`config.mk`:
```
export PLATFORM = ihp-sg13g2
export DESIGN_NAME = adc_sar_ctrl_flat
export DESIGN_NICKNAME = d
export VERILOG_FILES = /design/src/rtl/adc_pkg.sv /design/src/rtl/adc_sar_ctrl_if.sv /design/src/rtl/adc_sar_datapath.sv /design/src/rtl/adc_sar_ctrl.sv /design/src/flat_wrapper.sv
export SDC_FILE = /design/constraint.sdc
export NUM_CORES = 1
export LEC_CHECK = 0
export ABC_CLOCK_PERIOD_IN_PS = 1600
export BUFFER_PORTS_ARGS = -buffer_cell sg13g2_buf_2
export CORE_UTILIZATION = 50
export DETAILED_ROUTE_END_ITERATION = 7
export HOLD_SLACK_MARGIN = 0.1
export PLACE_DENSITY = 0.77
export SYNTH_ARGS = -nofsm -noshare
export SYNTH_HDL_FRONTEND = slang
export SYNTH_SLANG_ARGS = --single-unit
export TNS_END_PERCENT = 10
```
`constraint.sdc`:
```
create_clock -name clk -period 1.6 [get_ports clk]
set_input_delay 0.08 -clock clk [delete_from_list [all_inputs] [get_ports clk]]
set_output_delay 0.08 -clock clk [all_outputs]
set_load 0.05 [all_outputs]
```
`src/rtl/adc_pkg.sv`:
```
// adc_pkg: FSM states and DAC switching modes shared by the SAR controller
package adc_pkg;
  typedef enum logic [2:0] {IDLE, INIT, SAMP, COMP, SETTLE, DONE} state_t;
  typedef enum logic {DAC_MONO = 1'b0, DAC_SPLIT = 1'b1} dac_mode_t;
endpackage

```
`src/rtl/adc_sar_ctrl_if.sv`:
```
// adc_sar_ctrl_if: conversion-word stream towards readout, with overrun flag
interface adc_sar_ctrl_if #(parameter int N_BITS = 16);
  logic [N_BITS-1:0] result;
  logic result_valid;
  logic result_ready;
  logic overrun;
  modport master (output result, result_valid, overrun, input result_ready);
  modport slave (input result, result_valid, overrun, output result_ready);
endinterface

```
`src/rtl/adc_sar_datapath.sv`:
```
// adc_sar_datapath: DAC state registers, decision-driven switching and result bit capture
module adc_sar_datapath import adc_pkg::*; #(
  parameter int N_BITS = 16,
  parameter int KW = 4
) (
  input  logic              clk,
  input  logic              rst_b,
  input  logic              init,
  input  logic              capture,
  input  logic [KW-1:0]     k,
  input  logic              dac_mode,
  input  logic              comp_out_p,
  input  logic              comp_out_n,
  input  logic [N_BITS-1:0] dac_astate_p,
  input  logic [N_BITS-1:0] dac_bstate_p,
  input  logic [N_BITS-1:0] dac_astate_n,
  input  logic [N_BITS-1:0] dac_bstate_n,
  output logic [N_BITS-1:0] dac_p,
  output logic [N_BITS-1:0] dac_n,
  output logic [N_BITS-1:0] word,
  output logic              comp_err
);
  logic tie, d, split;
  assign tie = comp_out_p == comp_out_n;
  assign d = comp_out_p & ~tie;
  assign split = dac_mode == DAC_SPLIT;
  // INIT loads the initial DAC states; each COMP cycle commits one decision for bit k
  always_ff @(posedge clk or negedge rst_b)
    if (!rst_b) begin
      dac_p <= '0;
      dac_n <= '0;
      word <= '0;
      comp_err <= 1'b0;
    end else if (init) begin
      dac_p <= dac_astate_p;
      dac_n <= dac_astate_n;
      word <= '0;
      comp_err <= 1'b0;
    end else if (capture) begin
      word[k] <= d;
      comp_err <= comp_err | tie;
      dac_p[k] <= d ? dac_bstate_p[k] : (split ? dac_astate_p[k] : dac_p[k]);
      dac_n[k] <= d ? (split ? dac_astate_n[k] : dac_n[k]) : dac_bstate_n[k];
    end
endmodule

```
`src/rtl/adc_sar_ctrl.sv`:
```
// adc_sar_ctrl: clocked SAR ADC sequencer with internal sample/compare clocks and result handshake
module adc_sar_ctrl import adc_pkg::*; #(
  parameter int N_BITS = 16,
  parameter int SAMP_W = 4
) (
  input  logic              clk,
  input  logic              rst_b,
  input  logic              start,
  input  logic              cont,
  input  logic [SAMP_W-1:0] samp_len,
  input  logic              en_samp_p,
  input  logic              en_samp_n,
  input  logic              en_comp,
  input  logic              dac_mode,
  input  logic              dac_diffcaps,
  input  logic [N_BITS-1:0] dac_astate_p,
  input  logic [N_BITS-1:0] dac_bstate_p,
  input  logic [N_BITS-1:0] dac_astate_n,
  input  logic [N_BITS-1:0] dac_bstate_n,
  input  logic              comp_out_p,
  input  logic              comp_out_n,
  output logic              clk_samp_p,
  output logic              clk_samp_p_b,
  output logic              clk_samp_n,
  output logic              clk_samp_n_b,
  output logic              clk_comp,
  output logic [N_BITS-1:0] dac_state_p_main,
  output logic [N_BITS-1:0] dac_state_p_diff,
  output logic [N_BITS-1:0] dac_state_n_main,
  output logic [N_BITS-1:0] dac_state_n_diff,
  output logic              dac_invert_p_main,
  output logic              dac_invert_n_main,
  output logic              dac_invert_p_diff,
  output logic              dac_invert_n_diff,
  output logic              busy,
  output logic              comp_err,
  adc_sar_ctrl_if.master    rd
);
  localparam int KW = N_BITS > 1 ? $clog2(N_BITS) : 1;
  state_t state, nxt;
  logic [KW-1:0] k;
  logic [SAMP_W-1:0] cnt;
  logic [N_BITS-1:0] word, dac_p, dac_n;
  logic drop;
  assign drop = rd.result_valid & ~rd.result_ready;
  assign dac_state_p_main = dac_p;
  assign dac_state_p_diff = dac_p;
  assign dac_state_n_main = dac_n;
  assign dac_state_n_diff = dac_n;
  assign dac_invert_p_main = 1'b0;
  assign dac_invert_n_main = 1'b0;
  assign dac_invert_p_diff = dac_diffcaps;
  assign dac_invert_n_diff = dac_diffcaps;
  // next-state decode; the clock outputs are registered from it so they line up with their phases
  always_comb begin
    nxt = state;
    case (state)
      IDLE:    nxt = (start | cont) ? INIT : IDLE;
      INIT:    nxt = SAMP;
      SAMP:    nxt = (cnt == samp_len) ? COMP : SAMP;
      COMP:    nxt = SETTLE;
      SETTLE:  nxt = (k == '0) ? DONE : COMP;
      DONE:    nxt = cont ? INIT : IDLE;
      default: nxt = IDLE;
    endcase
  end
  // sequencer state, counters, glitch-free clock outputs and result handshake
  always_ff @(posedge clk or negedge rst_b)
    if (!rst_b) begin
      state <= IDLE;
      k <= '0;
      cnt <= '0;
      clk_samp_p <= 1'b0;
      clk_samp_p_b <= 1'b1;
      clk_samp_n <= 1'b0;
      clk_samp_n_b <= 1'b1;
      clk_comp <= 1'b0;
      busy <= 1'b0;
      rd.result <= '0;
      rd.result_valid <= 1'b0;
      rd.overrun <= 1'b0;
    end else begin
      state <= nxt;
      k <= state == INIT ? KW'(N_BITS - 1) : state == SETTLE ? k - 1'b1 : k;
      cnt <= state == SAMP ? cnt + 1'b1 : '0;
      clk_samp_p <= nxt == SAMP && en_samp_p;
      clk_samp_p_b <= !(nxt == SAMP && en_samp_p);
      clk_samp_n <= nxt == SAMP && en_samp_n;
      clk_samp_n_b <= !(nxt == SAMP && en_samp_n);
      clk_comp <= nxt == COMP && en_comp;
      busy <= nxt != IDLE;
      rd.overrun <= state == DONE && drop;
      if (state == DONE && !drop) begin
        rd.result <= word;
        rd.result_valid <= 1'b1;
      end else if (rd.result_ready)
        rd.result_valid <= 1'b0;
    end
  adc_sar_datapath #(.N_BITS(N_BITS), .KW(KW)) u_dp (
    .clk(clk),
    .rst_b(rst_b),
    .init(state == INIT),
    .capture(state == COMP),
    .k(k),
    .dac_mode(dac_mode),
    .comp_out_p(comp_out_p),
    .comp_out_n(comp_out_n),
    .dac_astate_p(dac_astate_p),
    .dac_bstate_p(dac_bstate_p),
    .dac_astate_n(dac_astate_n),
    .dac_bstate_n(dac_bstate_n),
    .dac_p(dac_p),
    .dac_n(dac_n),
    .word(word),
    .comp_err(comp_err)
  );
endmodule

```
`src/flat_wrapper.sv`:
```
// flat-port wrapper written by rule: the top's interface ports become plain ports
module adc_sar_ctrl_flat import adc_pkg::*;
#(
  parameter int N_BITS = 16,
  parameter int SAMP_W = 4
)
  (clk, rst_b, start, cont, samp_len, en_samp_p, en_samp_n, en_comp, dac_mode, dac_diffcaps, dac_astate_p, dac_bstate_p, dac_astate_n, dac_bstate_n, comp_out_p, comp_out_n, clk_samp_p, clk_samp_p_b, clk_samp_n, clk_samp_n_b, clk_comp, dac_state_p_main, dac_state_p_diff, dac_state_n_main, dac_state_n_diff, dac_invert_p_main, dac_invert_n_main, dac_invert_p_diff, dac_invert_n_diff, busy, comp_err, rd_result, rd_result_valid, rd_overrun, rd_result_ready);
  adc_sar_ctrl_if #(.N_BITS(N_BITS)) rd_i ();
  input  logic clk;
  input  logic rst_b;
  input  logic start;
  input  logic cont;
  input  logic [SAMP_W-1:0] samp_len;
  input  logic en_samp_p;
  input  logic en_samp_n;
  input  logic en_comp;
  input  logic dac_mode;
  input  logic dac_diffcaps;
  input  logic [N_BITS-1:0] dac_astate_p;
  input  logic [N_BITS-1:0] dac_bstate_p;
  input  logic [N_BITS-1:0] dac_astate_n;
  input  logic [N_BITS-1:0] dac_bstate_n;
  input  logic comp_out_p;
  input  logic comp_out_n;
  output logic clk_samp_p;
  output logic clk_samp_p_b;
  output logic clk_samp_n;
  output logic clk_samp_n_b;
  output logic clk_comp;
  output logic [N_BITS-1:0] dac_state_p_main;
  output logic [N_BITS-1:0] dac_state_p_diff;
  output logic [N_BITS-1:0] dac_state_n_main;
  output logic [N_BITS-1:0] dac_state_n_diff;
  output logic dac_invert_p_main;
  output logic dac_invert_n_main;
  output logic dac_invert_p_diff;
  output logic dac_invert_n_diff;
  output logic busy;
  output logic comp_err;
  output wire logic [$bits(rd_i.result)-1:0] rd_result;
  output wire logic [$bits(rd_i.result_valid)-1:0] rd_result_valid;
  output wire logic [$bits(rd_i.overrun)-1:0] rd_overrun;
  input wire logic [$bits(rd_i.result_ready)-1:0] rd_result_ready;
  assign rd_result = rd_i.result;
  assign rd_result_valid = rd_i.result_valid;
  assign rd_overrun = rd_i.overrun;
  assign rd_i.result_ready = rd_result_ready;
  adc_sar_ctrl #(.N_BITS(N_BITS), .SAMP_W(SAMP_W)) u_core (.clk(clk), .rst_b(rst_b), .start(start), .cont(cont), .samp_len(samp_len), .en_samp_p(en_samp_p), .en_samp_n(en_samp_n), .en_comp(en_comp), .dac_mode(dac_mode), .dac_diffcaps(dac_diffcaps), .dac_astate_p(dac_astate_p), .dac_bstate_p(dac_bstate_p), .dac_astate_n(dac_astate_n), .dac_bstate_n(dac_bstate_n), .comp_out_p(comp_out_p), .comp_out_n(comp_out_n), .clk_samp_p(clk_samp_p), .clk_samp_p_b(clk_samp_p_b), .clk_samp_n(clk_samp_n), .clk_samp_n_b(clk_samp_n_b), .clk_comp(clk_comp), .dac_state_p_main(dac_state_p_main), .dac_state_p_diff(dac_state_p_diff), .dac_state_n_main(dac_state_n_main), .dac_state_n_diff(dac_state_n_diff), .dac_invert_p_main(dac_invert_p_main), .dac_invert_n_main(dac_invert_n_main), .dac_invert_p_diff(dac_invert_p_diff), .dac_invert_n_diff(dac_invert_n_diff), .busy(busy), .comp_err(comp_err), .rd(rd_i));
endmodule
```
==> flow_summary.toml, run 1 <==
[die]
rows = 36
taps = 0
initial_core_util_pct = 51.78
ioPinCount = 173
coreArea_um2 = 19010
die_x_um = 175.3
die_h_um = 175.3
dieArea_um2 = 30730

[sta]
finalHoldViolCount = 0
fmax_mhz = 652.6
setup-tns-final_ns = 0
drv_fanout = 1
setup_viol = 0
finalCriticalPeriod_ns = 1.532
rsz0062_at_grt = "false"
drv_slew = 0
worst_slack_ns = 0.06772
tightest_slew_ns = 0.2645
max-slew-margin-rel_pct = 89.45
fin_skew_ns = 0.01055
fin_crit_sh_pct = 95.77

[layout]
num_antenna_cells = 0
syn2layout_area_growth_pct = 27.75
num-nets-final = 861
drive_gt1_share_pct = 28.45

[synthesis]
ys_top_cells_by_count = "dfrbpq_1 (84), a21o_1 (79), buf_1 (44), mux2_1 (44), a21oi_1 (41)"
synth_top_area_cell = "dfrbpq_1"
synthTopCellsByArea = "dfrbpq_1 (42%), a21o_1 (10%), mux2_1 (8.1%), mux4_1 (7.0%), a21oi_1 (3.8%)"
yosysUniqueCellTypes = 35
yosys.area.top_type_share_pct = 41.82
synth.avg_cell_area_um2 = 18.16
yosysWarningCount = 1
synth_seq_area_share_pct = 41.82
synthFlopType = "dfrbpq_1"
synth_cells = 542
syn-cell-area_um2 = 9841
yosysMostFrequentCell = "dfrbpq_1"
ys_ff_latch = 84

[critical_path]
end_kind = "flop"
worst_ep_arrival_time_ns = 1.70
worst-path-max-fanout = 8
required_ns = 1.77
criticalPathCategory = "flop to flop"
crit_path_start_kind = "flop"
cp_slowest_cell = "dfrbpq_1"
path_cells = "nor2b_2 -> buf_2 -> nand2_1 -> and4_1 -> a221oi_1 -> buf_4 -> a21o_1"
max_stage_delay_ns = 0.28
critical_path.top_delay_family = "simple AND/OR/NAND/NOR gates"
path_buf_inv = 2

[drt]
metal2Wirelength_um = 12790
wl_um = 25130
drt_iter0_drc = 387
viasPerCell = 6.417
metal3_length_um = 10840
wl_per_cell_um = 31.77
wl_metal4_um = 1432
drt_first_pass_iters = 5
drc = 0
vias = 5076
postRouteAntennaNets = 0

[cts]
cts_buffers = 17
clock_latency_ns = 0.30
htreeDepth = 4
tritoncts = "built"
clk_pin_slew_ns = 0.03
cts_root_buffer = "buf_8"
cts_buffer_depth = 2
clkSinkCount = 84

[placed_design]
gp_congestion = 0.5860
hpwl_um = 19700
io_buffer_count = 167
pre_cts_ws_ns = -0.03920

[global_routing]
grt_pass1_wl_um = 37450
track_usage_pct = 10.83
grt_max_degree = 17
first_global_vias = 5091
gr-total-overflow = 0
grt_antenna_before_repair = 0

[pwr]
leakage_nw = 515.0
power_density_nw_per_um2 = 994.7
ir_drop_uv = 17680
p_total_mw = 12.51

[status]
violations = "fanout limit"
outcome = "finished, violations left"

[flow_run]
drv_cap = 0

[hold_path]
min-delay-path-class = "input port to flop"
==> worst reg2reg max path, stage delays in order, from the launching register on <==
cell      delay [ns]
dfrbpq_1        0.28
nor2b_2         0.17
buf_2           0.15
nand2_1         0.10
and4_1          0.12
a221oi_1        0.25
buf_4           0.20
a21o_1          0.12
==> report_power, final <==
part	switching, mW	internal, mW
registers	0.502	4.03
clock network	0.712	1.52
logic	3.44	2.30
total	4.65	7.85
==> final timing paths <==
check,startpoint,end,slack [ns],cells past startpoint
min,dac_astate_p[10],u_core.u_dp.dac_p[10],0.12,4
max reg2reg,u_core.k[3],u_core.u_dp.dac_p[13],0.07,7
min in group asynchronous,rst_b,u_core.rd.result[13],0.37,2
max in group asynchronous,rst_b,u_core.u_dp.dac_p[2],0.65,4
max,u_core.k[3],u_core.u_dp.dac_p[13],0.07,7
min reg2reg,u_core.u_dp.comp_err,u_core.u_dp.comp_err,0.29,2
==> sequential cells by signal (all words and copies together), names as in the netlist <==
register / count
u_core.busy: 1
u_core.clk_comp: 1
u_core.clk_samp_n: 1
u_core.clk_samp_n_b: 1
u_core.clk_samp_p: 1
u_core.clk_samp_p_b: 1
u_core.cnt: 4
u_core.k: 4
u_core.rd.overrun: 1
u_core.rd.result: 16
u_core.rd.result_valid: 1
u_core.state: 3
u_core.u_dp.comp_err: 1
u_core.u_dp.dac_n: 16
u_core.u_dp.dac_p: 16
u_core.u_dp.word: 16
==> repair_timing <==
item / 4_1_cts / 5_1_grt
endpoints found under the hold margin: 39 / 2
setup buffers: 2 / 2
gates cloned: 0 / 0
hold buffers: 36 / 2
setup endpoints to repair: 27 / 32
gates resized for setup: 2 / 16
pin swaps: 1 / 1
==> cell type report <==
| type | count | area [um2] |
|---|---|---|
| Clock inverter | 12 | 65.32 |
| Sequential cell | 84 | 4117 |
| Fill cell | 870 | 6436 |
| Inverter | 26 | 145.2 |
| Clock buffer | 17 | 749.3 |
| Timing Repair Buffer | 300 | 2970 |
| Multi-Input combinational cell | 350 | 4511 |
| Tie cell | 2 | 14.52 |
==> metrics by stage <==
step / utilization (%) / hold slack, ns / cells / cell area (um2)
floorplan: - / 0.1705 / 543 / 9849
finish: 66.14 / 0.1216 / 791 / 12570
CTS: 65.58 / 0.1004 / 787 / 12460
detailed placement: 58.06 / 0.1603 / 720 / 11040
global placement: 58.06 / 0.1603 / 720 / 11040
global route: 66.14 / 0.1051 / 791 / 12570
==> placed cells by master (no fill, tap or decap), types with 24 or more instances in the layout <==
cell type	count
mux2_1	44
dfrbpq_1	83
a22oi_1	24
a21o_1	79
buf_2	183
dlygate4sd3_1	38
inv_1	36
a21oi_1	41
buf_1	68
and2_1	33
nand2_1	28
==> layer usage <==
layer / part of all wire [%] / GRT usage (%)
Metal2: 51 / 27.67
Metal3: 43 / 16.36
Metal4: 5.7 / 0.6487
Metal5: 0.23 / 0
==> cell families after synthesis <==
family          count (synthesis)  synth area share, %
compound gates                155                17.86
simple gates                  124                11.41
buf+inv                       107                12.37
flops                          84                41.82
mux                            63                15.29
xor+xnor                        8                1.180
other cells                     1              0.07375
No activity file was read; power rests on OpenSTA's default activity.
==> inputs of run 2 (changes only) <==
--- a/config.mk
+++ b/config.mk
@@ -5,12 +5,13 @@
 export SDC_FILE = /design/constraint.sdc
 export NUM_CORES = 1
 export LEC_CHECK = 0
-export ABC_CLOCK_PERIOD_IN_PS = 1600
+export ABC_AREA = 1
+export ABC_CLOCK_PERIOD_IN_PS = 1350
 export BUFFER_PORTS_ARGS = -buffer_cell sg13g2_buf_2
-export CORE_UTILIZATION = 50
+export CORE_UTILIZATION = 48
 export DETAILED_ROUTE_END_ITERATION = 7
 export HOLD_SLACK_MARGIN = 0.1
-export PLACE_DENSITY = 0.77
+export PLACE_DENSITY = 0.78
 export SYNTH_ARGS = -nofsm -noshare
 export SYNTH_HDL_FRONTEND = slang
 export SYNTH_SLANG_ARGS = --single-unit
==> constraint.sdc (replaced) <==
create_clock -name clk -period 1.35 [get_ports clk]
set_input_delay 0.0675 -clock clk [delete_from_list [all_inputs] [get_ports clk]]
set_output_delay 0.0675 -clock clk [all_outputs]
set_load 0.05 [all_outputs]
==> flow_summary.toml, run 2 <==
[drt]
wl_per_cell_um = 26.88
wl_um = 25480
postRouteAntennaNets = 0
drt_first_pass_iters = 5
drt_iter0_drc = 477
drc = 0
vias = 5582
viasPerCell = 5.888

[sta]
rsz0062_at_grt = "true"
tightest_slew_ns = 0.2397
fin_skew_ns = 0.01586
finalCriticalPeriod_ns = 1.390
fin_crit_sh_pct = 103.0
worst_slack_ns = -0.03998
whs_ns = 0.1189
max-slew-margin-rel_pct = 90.44
drv_fanout = 1
finalHoldViolCount = 0
drv_slew = 0
setup-tns-final_ns = -0.2833
setup_viol = 17
fmax_mhz = 719.4

[synthesis]
synth_comb_area_leader = "simple AND/OR/NAND/NOR gates"
synth_mux_area_share_pct = 0.3901
synth_top_area_cell = "dfrbpq_1"
synthTopCellsByArea = "dfrbpq_1 (44%), a21oi_1 (7.5%), nand2_1 (7.5%), nor2_1 (7.3%), nand3_1 (6.5%)"
yosysMostFrequentCell = "nand2_1"
synth-xor-area-share_pct = 0.6242
synth_seq_area_share_pct = 44.24
synth_compound_area_share_pct = 15.58
ys_top_cells_by_count = "nand2_1 (96), nor2_1 (94), dfrbpq_1 (84)"
synth_cells = 683
yosysUniqueCellTypes = 28
synth.avg_cell_area_um2 = 13.62
yosys.area.top_type_share_pct = 44.24
synthFlopType = "dfrbpq_1"
ys_ff_latch = 84
yosys.area_share.simple_pct = 26.51
yosysWarningCount = 1
syn-cell-area_um2 = 9302

[critical_path]
worst_ep_arrival_time_ns = 1.56
r2r_setup_slack_ns = -0.04
r2r_end = "u_core.u_dp.dac_n[13]"
ff2ff_path_depth = 14
end_kind = "flop"
crit_path_start_kind = "flop"
path_cells = "nor2_2 -> buf_8 -> buf_8 -> nand2_2 -> nand2_1 -> nor2_1 -> nor2b_1 -> nor2_1 -> nand3_1 -> nand2_2 -> nand2_2 -> buf_8 -> nand3_1 -> a21oi_1"
cp_slowest_cell = "dfrbpq_2"
max_stage_delay_ns = 0.24
reg2reg_from = "u_core.k[0]"
worst-path-max-fanout = 8
required_ns = 1.52
criticalPathCategory = "flop to flop"

[cts]
clock_latency_ns = 0.30
clk_pin_slew_ns = 0.03
cts_buffer_depth = 2
htreeDepth = 4
cts_buffers = 17
cts_root_buffer = "buf_8"
tritoncts = "built"
clkSinkCount = 84

[die]
initial_core_util_pct = 49.28
coreArea_um2 = 18880
ioPinCount = 173
die_x_um = 174.2
dieArea_um2 = 30350
die_h_um = 174.2
taps = 0
rows = 36

[placed_design]
gp_congestion = 0.5976
io_buffer_count = 167
placedInstanceArea_um2 = 10900
hpwl_um = 19320

[layout]
syn2layout_area_growth_pct = 36.08
final_cell_mix = "buf_2 (184), nand2_1 (88), dfrbpq_1 (82)"
multiInputGateArea_um2 = 4110
drive_gt1_share_pct = 30.59
final_common_cell = "buf_2"
num-nets-final = 1018
seq_area_um2 = 4119
fill_cells = 922
final_area_um2 = 12660
num_antenna_cells = 0

[global_routing]
gr-total-overflow = 0
first_global_vias = 5580
grt_max_degree = 17
track_usage_pct = 11.25
grt_antenna_before_repair = 0
grt_pass1_wl_um = 38790

[status]
violations = "fanout limit, setup timing"
outcome = "finished, violations left"

[flow_run]
drv_cap = 0

[hold_path]
hp-start = "samp_len[2]"
min-delay-path-class = "input port to flop"
holdPathEnd = "u_core.clk_comp"
hold_path_depth = 5

[pwr]
power_density_nw_per_um2 = 1087
ir_drop_uv = 27700
leakage_nw = 491.1
p_total_mw = 13.76
==> run 2: cell count changes after synthesis, moves of 8 or more <==
cell,before,now
nor2_1,16,94
a21o_1,79,2
nand2_1,28,96
nand3_1,16,67
inv_1,24,66
mux2_1,44,2
a21oi_1,41,77
and2_1,33,0
o21ai_1,7,36
mux4_1,18,0
nand2_2,0,16
nor2b_1,3,13
a21oi_2,0,8
buf_2,15,7
==> run 2: worst max-delay path by stage <==
stage / start / end / slack [ns] / cells after the start
floorplan: u_core.k[1] / u_core.u_dp.dac_n[10] / 0.07 / 11
CTS: u_core.k[0] / u_core.u_dp.dac_n[1] / -0.005 / 11
finish: u_core.k[0] / u_core.u_dp.dac_n[13] / -0.04 / 14
global route: u_core.k[0] / u_core.u_dp.dac_n[13] / -0.10 / 14
detailed placement: u_core.k[0] / u_core.u_dp.dac_p[7] / -0.07 / 13
global placement: u_core.k[0] / u_core.u_dp.dac_p[13] / -0.06 / 13
==> run 2: per-layer routing <==
metal	routed length, um	vias up	global-route usage (%)
Metal3	11980	235	19.00
Metal2	12250	2557	26.73
Metal4	1202	9	0.08954
Metal5	54	-	0
Metal1	-	2781	-
==> run 2: cell families after synthesis <==
group / Yosys count
XOR/XNOR: 4
multiplexers: 2
flip-flops: 84
buffers and inverters: 139
AO/OA/AOI/OAI: 149
other: 1
AND/OR/NAND/NOR: 304
==> run 2: repair_timing <==
action / CTS / global route
endpoints found under the hold margin: 48 / 0
pin swaps: 2 / 17
resized for setup: 7 / 43
endpoints found under the setup margin: 32 / 33
setup buffers: 3 / 2
hold buffers: 42 / 0
==> run 2: critical path: cells and delay by family, from the launching register on <==
kind,cells,cell delay (ns)
flip-flops,1,0.24
AND/OR/NAND/NOR,10,0.65
AO/OA/AOI/OAI,1,0.07
buffers and inverters,3,0.30
==> run 2: layout make-up <==
class	count	area share (%)
Clock inverter	12	0.5160
Inverter	73	3.325
Timing Repair Buffer	301	25.13
Tie cell	2	0.1147
Clock buffer	17	5.919
Sequential cell	84	32.54
Multi-Input combinational cell	459	32.46
==> run 2: report_power, final <==
group	switching (mW)	internal, mW
clock network	0.830	1.80
registers	0.500	4.48
logic	4.21	1.94
total	5.54	8.22
==> run 2: metrics by stage <==
step	utilization (%)	setup WS, ns	cells
after detailed placement	57.75	-0.06560	873
after CTS	65.98	-0.005463	947
after floorplan	-	0.06869	684
final	67.06	-0.03998	948
after global placement	57.75	-0.06379	873
after global routing	67.06	-0.1002	948
==> inputs of run 3 (changes only) <==
--- a/config.mk
+++ b/config.mk
@@ -6,12 +6,12 @@
 export NUM_CORES = 1
 export LEC_CHECK = 0
 export ABC_AREA = 1
-export ABC_CLOCK_PERIOD_IN_PS = 1350
-export BUFFER_PORTS_ARGS = -buffer_cell sg13g2_buf_2
-export CORE_UTILIZATION = 48
+export ABC_CLOCK_PERIOD_IN_PS = 1600
+export CORE_UTILIZATION = 50
 export DETAILED_ROUTE_END_ITERATION = 7
+export DONT_BUFFER_PORTS = 1
 export HOLD_SLACK_MARGIN = 0.1
-export PLACE_DENSITY = 0.78
+export PLACE_DENSITY = 0.67
 export SYNTH_ARGS = -nofsm -noshare
 export SYNTH_HDL_FRONTEND = slang
 export SYNTH_SLANG_ARGS = --single-unit
==> constraint.sdc (replaced) <==
create_clock -name clk -period 1.6 [get_ports clk]
set_input_delay 0.08 -clock clk [delete_from_list [all_inputs] [get_ports clk]]
set_output_delay 0.08 -clock clk [all_outputs]
set_load 0.05 [all_outputs]
==> flow_summary.toml, run 3 (synthesis gave the netlist of run 2 again) <==
[drt]
wl_metal4_um = 1369
viasPerCell = 6.347
wl_um = 23660
vias = 4932
drt_iter0_drc = 312
metal3_length_um = 11150
postRouteAntennaNets = 0
metal2Wirelength_um = 11120
drc = 0
drt_first_pass_iters = 5
wl_per_cell_um = 30.45

[global_routing]
grt_max_degree = 85
grt_pass1_wl_um = 35730
grt_antenna_before_repair = 0
metal4_usage_pct = 0.9161
gr-total-overflow = 0
first_global_vias = 5023
grt_most_used_layer = "Metal2"
use_metal3_pct = 18.57
gr-usage-metal2_pct = 25.57
track_usage_pct = 11.08

[sta]
whs_ns = 0.1601
setup_viol = 0
drv_slew = 0
finalCriticalPeriod_ns = 1.489
finalHoldViolCount = 0
fin_skew_ns = 0.005118
tightest_slew_ns = 0.5013
fmax_mhz = 671.6
max-slew-margin-rel_pct = 80.01
drv_fanout = 2
fin_crit_sh_pct = 93.07

[pwr]
power_density_nw_per_um2 = 935.6
leakage_nw = 521.6
p_total_mw = 9.861
ir_drop_uv = 17840

[critical_path]
reg2reg_from = "u_core.k[0]"
crit_top_cell = "nor2_2"
cp_slowest_cell = "dlygate4sd3_1"
criticalPathCategory = "flop to flop"
r2r_end = "u_core.clk_comp"
r2r_setup_slack_ns = 0.11
ff2ff_path_depth = 8
critical_path.startpoint = "u_core.k[0]"
worst_ep_arrival_time_ns = 1.71
max_stage_delay_ns = 0.36
path_cells = "nor2_2 -> buf_2 -> inv_4 -> nor2_2 -> o21ai_1 -> buf_1 -> and3_1 -> dlygate4sd3_1"
end_kind = "flop"
crit_path_start_kind = "flop"
required_ns = 1.82
worst-path-max-fanout = 7

[cts]
tritoncts = "built"
clkSinkCount = 84
htreeDepth = 4
clock_latency_ns = 0.34
cts_buffers = 17
cts_root_buffer = "buf_4"
clk_pin_slew_ns = 0.04
cts_buffer_depth = 2

[die]
ioPinCount = 173
die_x_um = 171.4
dieArea_um2 = 29380
rows = 35
taps = 0
coreArea_um2 = 17970
initial_core_util_pct = 51.76
die_h_um = 171.4

[hold_path]
hp-start = "dac_diffcaps"
hold_path_depth = 0
min-delay-path-class = "input port to output port"
holdPathEnd = "dac_invert_p_diff"

[status]
violations = "fanout limit"
outcome = "finished, violations left"

[layout]
final_cell_mix = "nand2_1 (95), nor2_1 (92), dfrbpq_1 (82)"
fin_cells = 777
syn2layout_area_growth_pct = 13.30
drive_gt1_share_pct = 11.58
num_antenna_cells = 0
num-nets-final = 847
utilization_pct = 58.65
final_common_cell = "nand2_1"

[flow_run]
drv_cap = 0

[placed_design]
gp_congestion = 0.6641
dp_cells = 699
hpwl_um = 17850
io_buffer_count = 0
[run 3: timing repair]
item	4_1_cts	5_1_grt
resized for setup	0	17
hold buffers	45	2
setup endpoints to repair	0	44
setup buffers	0	2
hold endpoints to repair	129	84
[run 3: report_power, final]
| part | total [mW] | switching, mW | internal [mW] |
|---|---|---|---|
| clock | 1.36 | 0.580 | 0.777 |
| sequential | 4.25 | 0.475 | 3.77 |
| combinational | 4.26 | 3.22 | 1.04 |
| total | 9.86 | 4.27 | 5.59 |
[run 3: per-layer routing]
layer,share of wire (%),vias to the layer above
Metal4,5.8,2
Metal2,47,2289
Metal5,0.076,-
Metal3,47,201
Metal1,-,2440
[run 3: worst max-delay path, delay by kind of cell, from the launching register on]
family,cells,cell delay (ns)
DFF,1,0.23
buffers and inverters,4,0.70
and+or+nand+nor,3,0.33
AOI/OAI and AO/OA,1,0.12
[run 3: through the flow]
step	TNS [ns]	worst slack, ns	instance area [um2]
2_1_floorplan	0	0.3187	9310
3_3_place_gp	0	0.05698	9232
3_5_place_dp	0	0.01679	9232
4_1_cts	0	0.01261	10420
5_1_grt	-0.007810	-0.004071	10540
6_report	0	0.1109	10540
[run 3: cell type report]
class / count / area, um2
Fill cell: 991 / 7432
Sequential cell: 84 / 4119
Multi-Input combinational cell: 459 / 4021
Timing Repair Buffer: 130 / 1511
Inverter: 73 / 417.3
Clock buffer: 17 / 391.9
Clock inverter: 12 / 65.32
Tie cell: 2 / 14.52
[run 3: worst max-delay path by stage]
| stage | end | cells after the start | slack [ns] |
|---|---|---|---|
| floorplan | u_core.u_dp.dac_n[10] | 11 | 0.32 |
| global placement | u_core.u_dp.dac_n[12] | 14 | 0.06 |
| detailed placement | u_core.u_dp.dac_p[1] | 10 | 0.02 |
| CTS | u_core.u_dp.dac_n[2] | 10 | 0.01 |
| global route | u_core.clk_samp_p_b | 8 | -0.004 |
| finish | u_core.clk_comp | 8 | 0.11 |
